File: config.mk
export PLATFORM = asap7
export DESIGN_NAME = ctrl_sequencer
export DESIGN_NICKNAME = d
export VERILOG_FILES = /design/src/rtl/ctrl_sequencer.sv
export SDC_FILE = /design/constraint.sdc
export NUM_CORES = 1
export LEC_CHECK = 0
export ABC_AREA = 0
export BUFFER_PORTS_ARGS = -buffer_cell BUFx2_ASAP7_75t_R
export CAP_MARGIN = 5
export CORE_MARGIN = 1
export CORE_UTILIZATION = 48
export CORNER = WC
export CTS_CLUSTER_SIZE = 14
export DETAILED_ROUTE_END_ITERATION = 10
export HOLD_SLACK_MARGIN = 12.0
export PLACE_DENSITY = 0.84
export SYNTH_ARGS = -nofsm -noshare
export SYNTH_HDL_FRONTEND = slang
export SYNTH_SLANG_ARGS = --single-unit
File: constraint.sdc
# times in ps, capacitances in fF
create_clock -name i_clk -period 570 [get_ports i_clk]
set_input_delay 0 -clock i_clk [delete_from_list [all_inputs] [get_ports i_clk]]
set_output_delay 0 -clock i_clk [all_outputs]
set_load 5 [all_outputs]
File: src/rtl/ctrl_sequencer.sv
// Multi-cycle fetch/decode/execute/write-back sequencer for the 13-bit RISC core.
// Feeds the ALU with opcode, register addresses and immediate; owns the PC.
module ctrl_sequencer #(
  parameter int PC_W = 9
) (
  input  logic            i_clk,
  input  logic            i_rst_n,
  input  logic            i_en,
  output logic            o_imem_req,
  output logic [PC_W-1:0] o_imem_addr,
  input  logic            i_imem_ack,
  input  logic [12:0]     i_imem_data,
  output logic [3:0]      o_alu_opcode,
  output logic [2:0]      o_rf_ra_addr,
  output logic [2:0]      o_rf_rb_addr,
  output logic            o_imm_sel,
  output logic [12:0]     o_imm,
  input  logic            i_alu_checkbranch,
  output logic            o_rf_we,
  output logic [2:0]      o_rf_wa,
  output logic [PC_W-1:0] o_pc
);

  typedef enum logic [2:0] {
    S_IDLE,
    S_FETCH,
    S_DECODE,
    S_EXEC,
    S_WB
  } state_t;

  state_t          state_q, state_d;
  logic [PC_W-1:0] pc_q, pc_d;
  logic [12:0]     ir_q, ir_d;

  logic [3:0]      op;
  logic            is_nop, is_jump, is_branch, is_imm;
  logic [PC_W-1:0] pc_inc, br_tgt, j_tgt;

  assign op        = ir_q[12:9];
  assign is_nop    = (op == 4'b0000);
  assign is_jump   = (op == 4'b1000);
  assign is_branch = (op[3:2] == 2'b11);
  assign is_imm    = (op == 4'b1001) || (op == 4'b1010);

  // All PC arithmetic is modulo 2^PC_W; the casts give the wrap for free.
  assign pc_inc = pc_q + PC_W'(1);
  assign br_tgt = pc_inc + PC_W'(signed'(ir_q[2:0]));
  assign j_tgt  = PC_W'(ir_q[8:0]);

  always_ff @(posedge i_clk or negedge i_rst_n) begin
    if (!i_rst_n) begin
      state_q <= S_IDLE;
      pc_q    <= '0;
      ir_q    <= '0;
    end else begin
      state_q <= state_d;
      pc_q    <= pc_d;
      ir_q    <= ir_d;
    end
  end

  always_comb begin
    state_d = state_q;
    pc_d    = pc_q;
    ir_d    = ir_q;
    case (state_q)
      S_IDLE: begin
        if (i_en) state_d = S_FETCH;
      end
      S_FETCH: begin
        if (i_imem_ack) begin
          ir_d    = i_imem_data;
          state_d = S_DECODE;
        end
      end
      S_DECODE: state_d = S_EXEC;
      S_EXEC: begin
        if (is_nop) begin
          pc_d    = pc_inc;
          state_d = S_FETCH;
        end else if (is_jump) begin
          pc_d    = j_tgt;
          state_d = S_FETCH;
        end else if (is_branch) begin
          pc_d    = i_alu_checkbranch ? br_tgt : pc_inc;
          state_d = S_FETCH;
        end else begin
          state_d = S_WB;
        end
      end
      S_WB: begin
        pc_d    = pc_inc;
        state_d = S_FETCH;
      end
      default: state_d = S_IDLE;
    endcase
  end

  always_comb begin
    o_imem_req   = (state_q == S_FETCH);
    o_alu_opcode = 4'b0000;
    o_rf_ra_addr = 3'd0;
    o_rf_rb_addr = 3'd0;
    o_imm_sel    = 1'b0;
    o_imm        = 13'd0;
    o_rf_we      = 1'b0;
    o_rf_wa      = 3'd0;
    // Operand fields are presented from DECODE and held through EXEC.
    if (state_q == S_DECODE || state_q == S_EXEC) begin
      if (is_branch) begin
        o_rf_ra_addr = ir_q[8:6];
        o_rf_rb_addr = ir_q[5:3];
      end else if (is_imm) begin
        o_rf_ra_addr = ir_q[5:3];
        o_imm_sel    = 1'b1;
        o_imm        = {10'd0, ir_q[2:0]};
      end else if (!is_nop && !is_jump) begin
        o_rf_ra_addr = ir_q[5:3];
        o_rf_rb_addr = ir_q[2:0];
      end
    end
    if (state_q == S_EXEC) o_alu_opcode = op;
    if (state_q == S_WB) begin
      o_rf_we = 1'b1;
      o_rf_wa = ir_q[8:6];
    end
  end

  assign o_imem_addr = pc_q;
  assign o_pc        = pc_q;

endmodule

==> flow_metrics.env <==
export IMPL_irDropWorstVdd_uv=2910
export IMPL_cts_sinks=25
export IMPL_layout_common_cells="126 x BUFx2, 36 x NOR2x1, 34 x AO21x1"
export IMPL_die_w_um=10.5
export IMPL_netlist_instances=285
export IMPL_io_pins=65
export IMPL_hold_viol=0
export IMPL_post_route_min_period_ps=579
export IMPL_cp_max_fo=7
export IMPL_cts_tree="done"
export IMPL_drc=0
export IMPL_port_buffers=54
export IMPL_multi_input_area_sq_um=21.6
export IMPL_syn_to_final_growth_pct=29.5
export IMPL_syn_cell_area_sq_um=34.8
export IMPL_drt_iter0_drc=49
export IMPL_num_vias=3088
export IMPL_die_h_um=10.5
export IMPL_first_pass_iters=3
export IMPL_synthFlopType="DFFASRHQNx1"
export IMPL_rsz0062_at_grt="yes"
export IMPL_p_leak_nw=459
export IMPL_area_sequential_sq_um=9.48
export IMPL_final_max_slew_viol_count=0
export IMPL_drive_above_1_share_pct=46.5
export IMPL_grt_ovfl_total=0
export IMPL_min_period_over_period_pct=102
export IMPL_ys_warnings_count=1
export IMPL_skew_ps=10.8
export IMPL_worstHoldStart="i_en"
export IMPL_clk_path_buf_depth=2
export IMPL_grt_max_degree=27
export IMPL_cts_clk_slew_worst_paths_ps=79
export IMPL_fmax_ghz=1.73
export IMPL_cts_max_level=1
export IMPL_synth_seq_cells=25
export IMPL_dieArea_sq_um=111
export IMPL_end_kind="register"
export IMPL_layout_setup_ws_ps=-9.07
export IMPL_grt_pass1_vias=2930
export IMPL_tightest_slew_ps=177
export IMPL_mostFrequentLayoutCell="BUFx2"
export IMPL_whs_ps=12.4
export IMPL_numCtsBuffers=3
export IMPL_r2r_slack_ps=-9
export IMPL_wl_per_cell_um=1.75
export IMPL_wirelength_um=831
export IMPL_synth_area_top_cells="DFFASRHQNx1 27%, NOR2x1 9.5%, AO21x1 8.5%, BUFx2 6.7%, OA211x2 4.0%"
export IMPL_slew_headroom_pct=44.6
export IMPL_crit_family="simple AND/OR/NAND/NOR gates"
export IMPL_ant_nets=0
export IMPL_netlist_area_leader_share_pct=27.2
export IMPL_num_rows=31
export IMPL_nFillCells=388
export IMPL_fin_util_pct=63.6
export IMPL_synth_sequential_area_ratio_pct=27.2
export IMPL_dp_slack_ps=-6.20
export IMPL_arrival_ps=632
export IMPL_place_congestion=0.594
export IMPL_path_cells="BUFx3, OR4x2, OA211x2, OR3x1, OA211x2, AOI211x1, OR3x2, AO31x2"
export IMPL_worstSetupPathType="register to register"
export IMPL_violations="negative setup slack"
export IMPL_required_ps=623
export IMPL_status="complete, but fails checks"
export IMPL_yosysUniqueCellTypes=39
export IMPL_maxCapViolCount=0
export IMPL_fin_nets=434
export IMPL_crit_top_cell="OA211x2"
export IMPL_clock_root_buffer="BUFx2"
export IMPL_hp_class="input pin to register"
export IMPL_report_power_total_uw=525
export IMPL_path_buf_inv=1
export IMPL_grt_usage_pct=9.20
export IMPL_dp_hpwl_um=606
export IMPL_cp_start_kind="register"
export IMPL_netlist_top_cell_by_area="DFFASRHQNx1"
export IMPL_crit_start="o_imem_addr[0]$_DFFE_PN0P_"
export IMPL_start_util_pct=49.1
export IMPL_via_per_inst=6.50
export IMPL_avgSynthCellArea_sq_um=0.122
export IMPL_grt_pass1_wl_um=1330
export IMPL_async_flop_share_pct=100
export IMPL_core_region_area_sq_um=71.0
export IMPL_r2r_start="o_imem_addr[0]$_DFFE_PN0P_"
export IMPL_setup_viol=3
export IMPL_power_density_nw_per_um2=11600
export IMPL_clk_latency_ps=80
export IMPL_num_antenna_cells=0
export IMPL_cpPeakStageDelay_ps=139
export IMPL_cp_slowest_cell="DFFASRHQNx1"
path summary, 6_finish.rpt:
check / endpoint / cells after the start
max: o_imem_addr[7]$_DFFE_PN0P_ / 8
min: state_q[0]$_DFFE_PN0P_ / 6
max reg2reg: o_imem_addr[7]$_DFFE_PN0P_ / 8
min reg2reg: o_imem_addr[4]$_DFFE_PN0P_ / 1
max in group asynchronous: o_imem_addr[6]$_DFFE_PN0P_ / 5
min in group asynchronous: ir_q[11]$_DFFE_PN0P_ / 5
cell usage after synthesis, types with 2 or more instances:
master	instances
NOR2x1	38
AO21x1	34
BUFx2	32
DFFASRHQNx1	25
INVx1	22
OA211x2	12
OR3x1	12
OA21x2	11
NAND2x1	9
AND2x2	7
AND3x1	7
AOI21x1	7
OA22x2	7
XNOR2x2	7
OR2x2	6
OAI21x1	5
AOI22x1	4
NOR3x1	4
XNOR2x1	4
AOI211x1	3
NAND3x1	3
OR4x1	3
AO221x1	2
BUFx6f	2
FAx1	2
INVx2	2
OR3x2	2
OR5x1	2
layout make-up:
class,instances,share of cell area [%]
clock inverter,1,0.194
tap,62,4.01
sequential,25,21.0
timing repair buffer,126,20.5
clock buffer,3,0.485
multi-input combinational,199,47.9
inverter,24,2.52
tie,35,3.39
metrics by stage:
stage,cells,TNS [ps],area [sq um]
3_5_place_dp,416,-7.35,40.7
6_report,475,-18.9,45.1
2_1_floorplan,318,0,36.5
4_1_cts,472,-6.99,44.8
3_3_place_gp,416,0,40.7
5_1_grt,475,-104,45.1
cell families after synthesis:
| group | after synthesis | share of synthesized area (%) |
|---|---|---|
| buf+inv | 59 | 10.9 |
| flops | 25 | 27.2 |
| compound gates | 89 | 28.7 |
| fa+ha+maj | 2 | 1.17 |
| simple gates | 96 | 26.2 |
| xor+xnor | 12 | 5.69 |
| other cells | 2 | 0.251 |
per-layer routing:
metal	wire length, um	part of all wire [%]	vias to the layer above	GRT usage [%]
M1	-	-	1178	-
M2	271	33	1622	19.2
M3	428	52	256	20.3
M4	113	14	32	3.42
M5	17	2.0	0	1.38
M6	0	0	0	0
M7	0	0	-	0
worst register-to-register path: stages, from the launching register on:
cell,delay (ps)
DFFASRHQNx1,139
BUFx3,57
OR4x2,91
OA211x2,57
OR3x1,50
OA211x2,57
AOI211x1,35
OR3x2,38
AO31x2,29
state kept, by name (all words and copies together) (netlist names):
name / flops
o_imem_addr: 9
ir_q: 13
state_q: 3
power by group:
part | internal, mW | switching (mW)
combinational | 0.189 | 0.217
clock | 0.00509 | 0.0140
sequential | 0.0697 | 0.0297
what timing repair did:
action / CTS / global route
setup buffers: 2 / 1
hold buffers: 50 / 2
setup endpoints to repair: 5 / 5
pin swaps: 9 / 1
endpoints found under the hold margin: 43 / 2
gates resized for setup: 2 / 1
Note: power is estimated with default switching activity, not from simulation.
